## src/rtl/barret_251_pkg.sv

```systemverilog
// Shared constants and helpers for the GF(251) Barrett reduction slice.
package barret_251_pkg;

  localparam int unsigned Q     = 251;
  localparam int unsigned IN_W  = 15;
  localparam int unsigned OUT_W = 8;

  // Index width for n items, never narrower than one bit.
  function automatic int unsigned id_w(input int unsigned n);
    return (n <= 2) ? 1 : $clog2(n);
  endfunction

endpackage

```

## src/rtl/barret_for_251.sv

```systemverilog
// Combinational Barrett reduction of a 15-bit operand modulo 251.
module barret_for_251
  import barret_251_pkg::*;
(
  input  logic [IN_W-1:0]  din_a,
  output logic [OUT_W-1:0] dout_r
);

  // m = floor(2^23 / 251); for operands below 2^15 the quotient estimate
  // is at most one short, so a single conditional subtract finishes it.
  localparam int unsigned K = 23;
  localparam int unsigned M = (32'd1 << K) / Q;

  logic [7:0]      q_est;
  logic [IN_W-1:0] qm;
  logic [IN_W-1:0] r_raw;

  always_comb begin
    q_est  = 8'((32'(din_a) * M) >> K);
    qm     = IN_W'(32'(q_est) * Q);
    r_raw  = din_a - qm;
    dout_r = (r_raw >= IN_W'(Q)) ? OUT_W'(r_raw - IN_W'(Q)) : OUT_W'(r_raw);
  end

endmodule

```

## src/rtl/barret_251_arbiter.sv

```systemverilog
// Round-robin sharing of one mod-251 reducer among N_REQ requesters,
// wrapped in a two-stage valid/ready pipeline with id-tagged responses.
module barret_251_arbiter #(
  parameter int unsigned N_REQ = 4,
  parameter int unsigned IN_W  = barret_251_pkg::IN_W,
  parameter int unsigned OUT_W = barret_251_pkg::OUT_W,
  parameter int unsigned CNT_W = 16
) (
  input  logic                                     clk,
  input  logic                                     rst,
  input  logic [N_REQ-1:0]                         req_valid,
  input  logic [N_REQ*IN_W-1:0]                    req_data,
  output logic [N_REQ-1:0]                         req_ready,
  output logic                                     rsp_valid,
  output logic [OUT_W-1:0]                         rsp_data,
  output logic [barret_251_pkg::id_w(N_REQ)-1:0]   rsp_id,
  input  logic                                     rsp_ready,
  output logic [CNT_W-1:0]                         ops_count
);
  import barret_251_pkg::*;

  localparam int unsigned ID_W = id_w(N_REQ);

  logic              s1_valid_q, s1_valid_d;
  logic [IN_W-1:0]   s1_data_q,  s1_data_d;
  logic [ID_W-1:0]   s1_id_q,    s1_id_d;
  logic              rsp_valid_q, rsp_valid_d;
  logic [OUT_W-1:0]  rsp_data_q,  rsp_data_d;
  logic [ID_W-1:0]   rsp_id_q,    rsp_id_d;
  logic [ID_W-1:0]   rr_ptr_q,    rr_ptr_d;
  logic [CNT_W-1:0]  ops_cnt_q,   ops_cnt_d;

  logic [ID_W-1:0]   grant;
  logic              grant_found;
  int unsigned       idx;
  logic              s2_load;
  logic              s1_free;
  logic              accept;
  logic [OUT_W-1:0]  red_r;

  barret_for_251 u_reducer (
    .din_a  (s1_data_q),
    .dout_r (red_r)
  );

  // Search order starts at rr_ptr and wraps; first valid requester wins.
  always_comb begin
    grant       = '0;
    grant_found = 1'b0;
    idx         = 0;
    for (int unsigned k = 0; k < N_REQ; k++) begin
      idx = (32'(rr_ptr_q) + k) % N_REQ;
      if (!grant_found && req_valid[idx]) begin
        grant       = ID_W'(idx);
        grant_found = 1'b1;
      end
    end
  end

  always_comb begin
    s2_load   = s1_valid_q & (~rsp_valid_q | rsp_ready);
    s1_free   = ~s1_valid_q | s2_load;
    accept    = s1_free & grant_found;
    req_ready = '0;
    if (accept) req_ready[grant] = 1'b1;
  end

  always_comb begin
    s1_valid_d = s1_valid_q;
    s1_data_d  = s1_data_q;
    s1_id_d    = s1_id_q;
    rr_ptr_d   = rr_ptr_q;
    if (accept) begin
      s1_valid_d = 1'b1;
      s1_data_d  = req_data[grant*IN_W +: IN_W];
      s1_id_d    = grant;
      rr_ptr_d   = (grant == ID_W'(N_REQ - 1)) ? '0 : grant + 1'b1;
    end else if (s2_load) begin
      s1_valid_d = 1'b0;
    end

    rsp_valid_d = rsp_valid_q;
    rsp_data_d  = rsp_data_q;
    rsp_id_d    = rsp_id_q;
    if (s2_load) begin
      rsp_valid_d = 1'b1;
      rsp_data_d  = red_r;
      rsp_id_d    = s1_id_q;
    end else if (rsp_ready) begin
      rsp_valid_d = 1'b0;
    end

    ops_cnt_d = ops_cnt_q + CNT_W'(rsp_valid_q & rsp_ready);
  end

  always_ff @(posedge clk) begin
    if (rst) begin
      s1_valid_q  <= 1'b0;
      s1_data_q   <= '0;
      s1_id_q     <= '0;
      rsp_valid_q <= 1'b0;
      rsp_data_q  <= '0;
      rsp_id_q    <= '0;
      rr_ptr_q    <= '0;
      ops_cnt_q   <= '0;
    end else begin
      s1_valid_q  <= s1_valid_d;
      s1_data_q   <= s1_data_d;
      s1_id_q     <= s1_id_d;
      rsp_valid_q <= rsp_valid_d;
      rsp_data_q  <= rsp_data_d;
      rsp_id_q    <= rsp_id_d;
      rr_ptr_q    <= rr_ptr_d;
      ops_cnt_q   <= ops_cnt_d;
    end
  end

  assign rsp_valid = rsp_valid_q;
  assign rsp_data  = rsp_data_q;
  assign rsp_id    = rsp_id_q;
  assign ops_count = ops_cnt_q;

endmodule

```

## config.mk

```make
export PLATFORM = asap7
export DESIGN_NAME = barret_251_arbiter
export DESIGN_NICKNAME = d
export VERILOG_FILES = /design/src/rtl/barret_251_pkg.sv /design/src/rtl/barret_for_251.sv /design/src/rtl/barret_251_arbiter.sv
export SDC_FILE = /design/constraint.sdc
export NUM_CORES = 1
export LEC_CHECK = 0
export ABC_CLOCK_PERIOD_IN_PS = 1300
export BUFFER_PORTS_ARGS = -buffer_cell BUFx2_ASAP7_75t_R
export CAP_MARGIN = 20
export CORE_ASPECT_RATIO = 0.7
export CORE_MARGIN = 2
export CORE_UTILIZATION = 45
export CORNER = TC
export CTS_BUF_LIST = BUFx4_ASAP7_75t_R BUFx8_ASAP7_75t_R BUFx16f_ASAP7_75t_R
export CTS_CLUSTER_SIZE = 24
export DETAILED_ROUTE_END_ITERATION = 6
export PLACE_DENSITY_LB_ADDON = 0.05
export SYNTH_ARGS = -nofsm -noshare
export SYNTH_HDL_FRONTEND = slang
export SYNTH_SLANG_ARGS = --single-unit
```

## constraint.sdc

```tcl
# times in ps, capacitances in fF
create_clock -name clk -period 1300 [get_ports clk]
set_clock_uncertainty 10 [all_clocks]
set_input_delay 260 -clock clk [delete_from_list [all_inputs] [get_ports clk]]
set_output_delay 260 -clock clk [all_outputs]
set_load 1 [all_outputs]
```

==> metrics, run 1 <==
Sequential Area=around 14 um^2; dpl hpwl=2116 um; DRC=0; Post-Synthesis Cell Area=106.0 um^2; max_slew headroom=0.5669; vias in the first global route=7169; core area=approximately 230 um^2; IO buf count=97; area of the multi-input gates=between 80 and 90 um^2; largest stage delay on the critical path=86 ps; Initial Util=0.4676; Slew Viols, Final=0; min cycle time layout=1250 ps; final instance area=117.7 um^2; area growth from synthesis to final layout=11.06%; die area=376.3 um^2; Die Y=16.84 um; CP required=1348 ps; register area share after synthesis=0.1293; GRT Resource Usage Total=0.07895; Vias/cell=7.420; first-pass GRT wire length=3869 um; CTS Buffer Depth=2; wire length per cell=around 2.3 um; endpoint type of the worst setup path=flop; Synth async-reset ratio=0; utilization after layout=0.5194; dominant synthesized flop cell=DFFHQNx1; post-route ant nets=0; Fmax=799.8 MHz; total CTS buffers=5; via count=between 8000 and 9000; Die Wd=roughly 22 um; status=finished clean; syn nets=1004; Crit Path Category=reg -> reg; count of different cell masters after synthesis=52; routability congestion estimate=0.5875; Yosys reg bits=47; R2R setup slack=50 ps; slowest CP cell=FAx1; clock root buffer=BUFx4; Final period util=0.9617; H-tree depth=2; Placed Instance Area=115.3 um^2; Final Hold Violating Endpoints=0; nets@finish=between 1000 and 1500; critical path fanouts, max=10; largest net degree at the start of global routing=41; Min-Delay Path Class=reg -> reg; syn avg cell area=0.1182 um^2; final WL=2492 um; Ports=98; ANT cells=0; clock-pin slew on the worst setup and hold paths=a little under 30 ps; layout cell share with drive strength beyond 1=0.4925; Iter 0 DRT Violations=192; Final TNS setup=0 ps; Initial DRT Pass Iterations=4; WP data arrival=1299 ps; Sink Count=47; # rows=46; GR Overflow Total=0; Worst setup SP type=flop; clock latency on the worst-skew pair=62 ps; TritonCTS clock tree=done; max cap viols=0; Cells after Synth=897; fillers=about 1300; Setup-failing EPs final=0; Least-Margin Pin Slew=138.6 ps; Synth Warn #=1
## final cells by class
cell class,count,area share
clock buffers,6,0.007059
repair buffers,143,0.09523
clock inverters,2,0.003344
inverters,106,0.04012
well taps,92,0.02279
flip-flops and latches,47,0.1164
multi-input cells,701,0.7150
## cell families (layout without fill, tap and decap cells)
| group | Yosys count | after routing | share of synthesized area |
|---|---|---|---|
| AND/OR/NAND/NOR | 316 | 316 | 0.2835 |
| adder cells (fa/ha/maj) | 59 | 59 | 0.1005 |
| flip-flops | 47 | 47 | 0.1293 |
| AO/OA/AOI/OAI | 212 | 212 | 0.2367 |
| XOR/XNOR | 114 | 114 | 0.1732 |
| buffers and inverters | 149 | 257 | 0.07688 |
## metrics by stage
step	worst slack (ps)	hold slack [ps]	cells
after floorplan	8.639	54.56	897
after global placement	-12.79	57.26	1076
after detailed placement	-25.82	57.25	1076
after CTS	8.615	57.42	1088
after global routing	-2.662	59.64	1097
final	49.74	56.65	1097
## cells in the mapped netlist, drive strengths merged (9+ instances only)
cell type	n	area share
NOR2	40	0.033
NAND3	10	0.015
DFFHQN	47	0.13
AND5	9	0.013
MAJ	19	0.024
INV	106	0.045
XNOR2	90	0.14
FA	40	0.077
AOI21	17	0.019
NAND2	63	0.053
BUF	43	0.032
OAI21	26	0.029
XOR2	24	0.036
AO21	46	0.038
OR3	40	0.033
OA211	45	0.050
AND2	57	0.047
OA21	30	0.029
OR4	9	0.0087
AND3	27	0.022
OR2	47	0.039
## routing by layer
layer  share of wire  GRT usage  vias to the layer above  wire length (um)
M4              0.12    0.03845                       72               291
M1                 -          -                     3172                 -
M2              0.44     0.2017                     4462              1101
M3              0.41     0.1308                      432              1018
M7                 0          0                        -                 0
M5             0.032    0.01532                        2                79
M6                 0          0                        0                 0
## sequential cells by signal (all words and copies together), names as in the netlist
name	flops
ops_count	16
rsp_data	8
rsp_id	2
s1_valid_q	1
rr_ptr_q	2
s1_data_q	15
rsp_valid	1
s1_id_q	2
## final timing paths
| kind | start | endpoint | depth (start not counted) |
|---|---|---|---|
| setup / recovery | s1_data_q[9] | rsp_data[2] | 30 |
| hold reg to reg | rsp_data[1] | rsp_data[1] | 2 |
| setup reg to reg | s1_data_q[9] | rsp_data[2] | 30 |
| hold / removal | rsp_data[1] | rsp_data[1] | 2 |
## critical path: cells and delay by family (launching register included)
family / cells / cell delay, ps
simple gates: 5 / 200
buf+inv: 4 / 111
xor+xnor: 8 / 296
flops: 1 / 67
fa+ha+maj: 6 / 341
compound gates: 7 / 216
## placed cells by master (no fill, tap or decap), drive strengths merged, types with 45 or more instances in the layout
cell type,instances
NAND2,63
OA211,45
AND2,57
XNOR2,90
INV,107
AO21,46
BUF,149
OR2,47
DFFHQN,47
## repair_timing
action,in CTS,in global routing
setup endpoints to repair,6,8
hold buffers,0,0
gates resized for setup,0,2
cloned,0,0
setup buffers,4,9
pin swaps,2,9
Power of run 1 is left out: the tool's default activity adds up to more than one toggle a clock period on the data nets, which glitch-free logic cannot reach.
==> inputs of run 2 (changes only) <==
ABC_CLOCK_PERIOD_IN_PS = 1350   (was 1300)
GPL_ROUTABILITY_DRIVEN = 0   (was unset)
clock period = 1350 ps   (was 1300 ps; I/O delays follow)
==> metrics, run 2 (same netlist as run 1, synthesis figures left out) <==
IO buf count=97; CTS Buffer Depth=2; final instance area=116.6 um^2; GRT Resource Usage Total=0.07763; Die Y=16.84 um; Worst setup SP type=flop; CP required=1390 ps; reg-to-reg endpoint=rsp_data[6]; Die Wd=about 22 um; max_slew headroom=0.5530; WP data arrival=1315 ps; DRC=0; largest net degree at the start of global routing=42; CP startpoint=s1_data_q[8]; M4 routed WL=314 um; worst r2r src=s1_data_q[8]; status=finished clean; hold path start=rsp_data[6]; Min-Delay Path Class=reg -> reg; R2R setup slack=74 ps; crit path capture=rsp_data[6]; critical path fanouts, max=12; Iter 0 DRT Violations=219; ANT cells=0; crit-path leading delay family=adder cells; Ports=98; final WL=2478 um; clock latency on the worst-skew pair=61 ps; Final period util=0.9451; endpoint type of the worst setup path=flop; via count=8118; die area=376.3 um^2; # rows=between 40 and 50; dpl hpwl=2095 um; slowest CP cell=FAx1; clock-pin slew on the worst setup and hold paths=30 ps; total CTS buffers=5; min cycle time layout=1276 ps; core area=about 230 um^2; wire length per cell=2.286 um; area growth from synthesis to final layout=9.985%; most frequent cells in the layout=INVx1, BUFx2, XNOR2x2; Placed Instance Area=113.9 um^2; Buf+Inv Stages, Crit Path=4; nets@finish=1098; Worst R2R Path Depth=29; Initial Util=0.4676; max reg flops=16; Initial DRT Pass Iterations=4; first-pass GRT wire length=around 3800 um; Slew Viols, Final=0; Sink Count=47; largest stage delay on the critical path=89 ps; unrepaired setup endpoints after global routing=false; H-tree depth=2; vias in the first global route=6969; max cap viols=0; Least-Margin Pin Slew=between 100 and 150 ps; Crit Path Category=reg -> reg; wl on M2=between 1000 and 1500 um; TritonCTS clock tree=done; Setup-failing EPs final=0; Critical Path Stages=29; post-route ant nets=0; commonest non-fill, non-tap cell in the layout=INVx1; M3 wire len=985 um; worst hold path depth=2; Vias/cell=7.489; Fmax=783.8 MHz; layout cell share with drive strength beyond 1=0.4859; clock root buffer=BUFx4; GR Overflow Total=0; Final Hold Violating Endpoints=0
## run 2: cell count changes in the layout (fill, tap and decap cells not counted), sizes merged
cell  before  now
BUF      149  136
## run 2: worst min path at each step
stage               slack [ps]          end
detailed placement          56  rsp_data[6]
global placement            57  rsp_data[6]
global route                59  rsp_data[6]
finish                      57  rsp_data[6]
floorplan                   55  rsp_data[1]
CTS                         57  rsp_data[6]
## run 2: cell type report
| type | instances | area, um^2 |
|---|---|---|
| repair buffers | 130 | 10.07 |
| clock buffers | 6 | 0.8311 |
| clock inverters | 2 | 0.3937 |
| fillers | 1257 | 110.1 |
| flip-flops and latches | 47 | 13.72 |
| inverters | 106 | 4.724 |
| multi-input cells | 701 | 84.17 |
| well taps | 92 | 2.683 |
## run 2: metrics by stage
| stage | utilization | instances | hold WS [ps] | TNS [ps] | worst slack, ps |
|---|---|---|---|---|---|
| after CTS | 0.5080 | 1068 | 56.94 | 0 | 0.6606 |
| after global routing | 0.5143 | 1084 | 59.26 | 0 | 13.33 |
| after floorplan | - | 897 | 54.56 | 0 | 58.64 |
| final | 0.5143 | 1084 | 56.51 | 0 | 74.14 |
| after detailed placement | 0.5026 | 1060 | 56.46 | -0.3352 | -0.3352 |
| after global placement | 0.5026 | 1060 | 56.80 | 0 | 16.98 |
## run 2: tightest hold or removal path: stages, from the launching register on
cell      delay [ps]
DFFHQNx1          58
NAND2x1           10
AND4x2            17
## run 2: repair_timing
item,CTS,global route
hold buffers,0,0
setup endpoints to repair,0,8
setup buffers,0,16
resized for setup,0,2
## run 2: metal layers
metal,up-vias,GRT usage,share of wire
M1,3146,-,-
M2,4452,0.1978,0.44
M3,442,0.1264,0.40
M4,74,0.04059,0.13
M5,4,0.01575,0.033
M6,0,0,0
M7,-,0,0
Power of run 2 is left out for the same reason.
==> inputs of run 3 (changes only) <==
CORE_UTILIZATION = 40   (was 45)
CTS_BUF_LIST = BUFx4_ASAP7_75t_R   (was BUFx4_ASAP7_75t_R BUFx8_ASAP7_75t_R BUFx16f_ASAP7_75t_R)
==> metrics, run 3 (same netlist as run 1, synthesis figures left out) <==
Die Y=17.62 um; first-pass GRT wire length=3869 um; total CTS buffers=5; final WL=2526 um; critical path fanouts, max=11; TritonCTS clock tree=done; unrepaired setup endpoints after global routing=false; die area=a little over 400 um^2; area growth from synthesis to final layout=10.04%; reg-to-reg endpoint=rsp_data[6]; GRT Resource Usage Total=0.07233; post-route ant nets=0; Final TNS setup=0 ps; Die Wd=23.46 um; clock root buffer=BUFx4; clock latency on the worst-skew pair=61 ps; vias in the first global route=between 7000 and 8000; Fmax=772.9 MHz; wire length per cell=around 2.3 um; Least-Margin Pin Slew=142.3 ps; commonest non-fill, non-tap cell in the layout=INVx1; Setup-failing EPs final=0; most frequent cells in the layout=INVx1, BUFx2, XNOR2x2; max cap viols=0; nets@finish=1103; layout cell share with drive strength beyond 1=0.4875; IO buf count=97; WHS=55.56 ps; M4 routed WL=272 um; Slew Viols, Final=0; Final period util=0.9584; min cycle time layout=1294 ps; wl on M2=roughly 1100 um; endpoint type of the worst setup path=flop; DR top layer=M5; via count=roughly 8100; WP data arrival=roughly 1300 ps; Initial DRT Pass Iterations=6; Ports=98; crit-path leading delay family=adder cells; Worst setup SP type=flop; GR Overflow Total=0; worst hold path depth=2; utilization after layout=0.4548; core area=256.5 um^2; R2R setup slack=56 ps; largest stage delay on the critical path=88 ps; Worst R2R Path Depth=28; CP required=1389 ps; Sink Count=47; status=finished clean; Min-Delay Path Class=reg -> reg; max reg flops=16; DRC=0; Initial Util=0.4133; H-tree depth=2; dpl hpwl=2146 um; largest net degree at the start of global routing=42; Iter 0 DRT Violations=184; Post-CTS Hold Buffers=0; Critical Path Stages=28; hold path start=rsp_data[1]; # rows=49; clock-pin slew on the worst setup and hold paths=29 ps; ANT cells=0; slowest CP cell=FAx1; Vias/cell=about 7.4; Crit Path Category=reg -> reg; worst r2r src=s1_data_q[6]; max_slew headroom=0.5554; Buf+Inv Stages, Crit Path=3; M3 wire len=1050 um; Hold Path End=rsp_data[1]; Final Hold Violating Endpoints=0; CTS Buffer Depth=2
==> run 3: cell count changes in the layout (fill, tap and decap cells not counted), sizes merged <==
cell     change
BUF          +4
INV          +2
CKINVDC      -1
==> run 3: metrics by stage <==
step | instance area [um^2] | cells | worst slack [ps]
after floorplan | 106.0 | 897 | 58.64
after global placement | 114.5 | 1072 | 14.01
after detailed placement | 114.5 | 1072 | -1.135
after CTS | 115.5 | 1082 | 6.231
after global routing | 116.7 | 1095 | 4.878
final | 116.7 | 1095 | 56.20
==> run 3: worst max path at each step <==
stage,start,end,slack (ps)
after floorplan,s1_data_q[8],rsp_data[6],59
after detailed placement,s1_data_q[7],rsp_data[6],-1
final,s1_data_q[6],rsp_data[6],56
after global placement,s1_data_q[7],rsp_data[6],14
after CTS,s1_data_q[7],rsp_data[6],6
after global routing,s1_data_q[6],rsp_data[6],5
==> run 3: metal layers <==
| layer | vias to the layer above | GRT usage |
|---|---|---|
| M1 | 3156 | - |
| M2 | 4503 | 0.1811 |
| M3 | 379 | 0.1249 |
| M4 | 66 | 0.03262 |
| M5 | 0 | 0.01467 |
| M6 | 0 | 0 |
| M7 | - | 0 |
==> run 3: worst register-to-register path, delay by kind of cell, from the launching register on <==
family	cells	stage delay (ps)
flip-flops	1	75
AO/OA/AOI/OAI	7	228
XOR/XNOR	7	283
adder cells (fa/ha/maj)	6	390
buffers and inverters	3	93
AND/OR/NAND/NOR	5	204
==> run 3: timing repair <==
action | in CTS | in global routing
pin swaps | 1 | 6
setup endpoints to repair | 3 | 8
hold endpoints to repair | 0 | 0
setup buffers | 2 | 13
gates resized for setup | 0 | 1
==> run 3: layout make-up <==
type | count | area, um^2
fill | 1411 | 139.8
inverter | 106 | 4.724
clock inverter | 3 | 0.2916
tap | 98 | 2.858
sequential | 47 | 13.72
clock buffer | 5 | 0.5103
multi-input combinational | 701 | 84.16
timing repair buffer | 135 | 10.40
Power of run 3 is left out for the same reason.
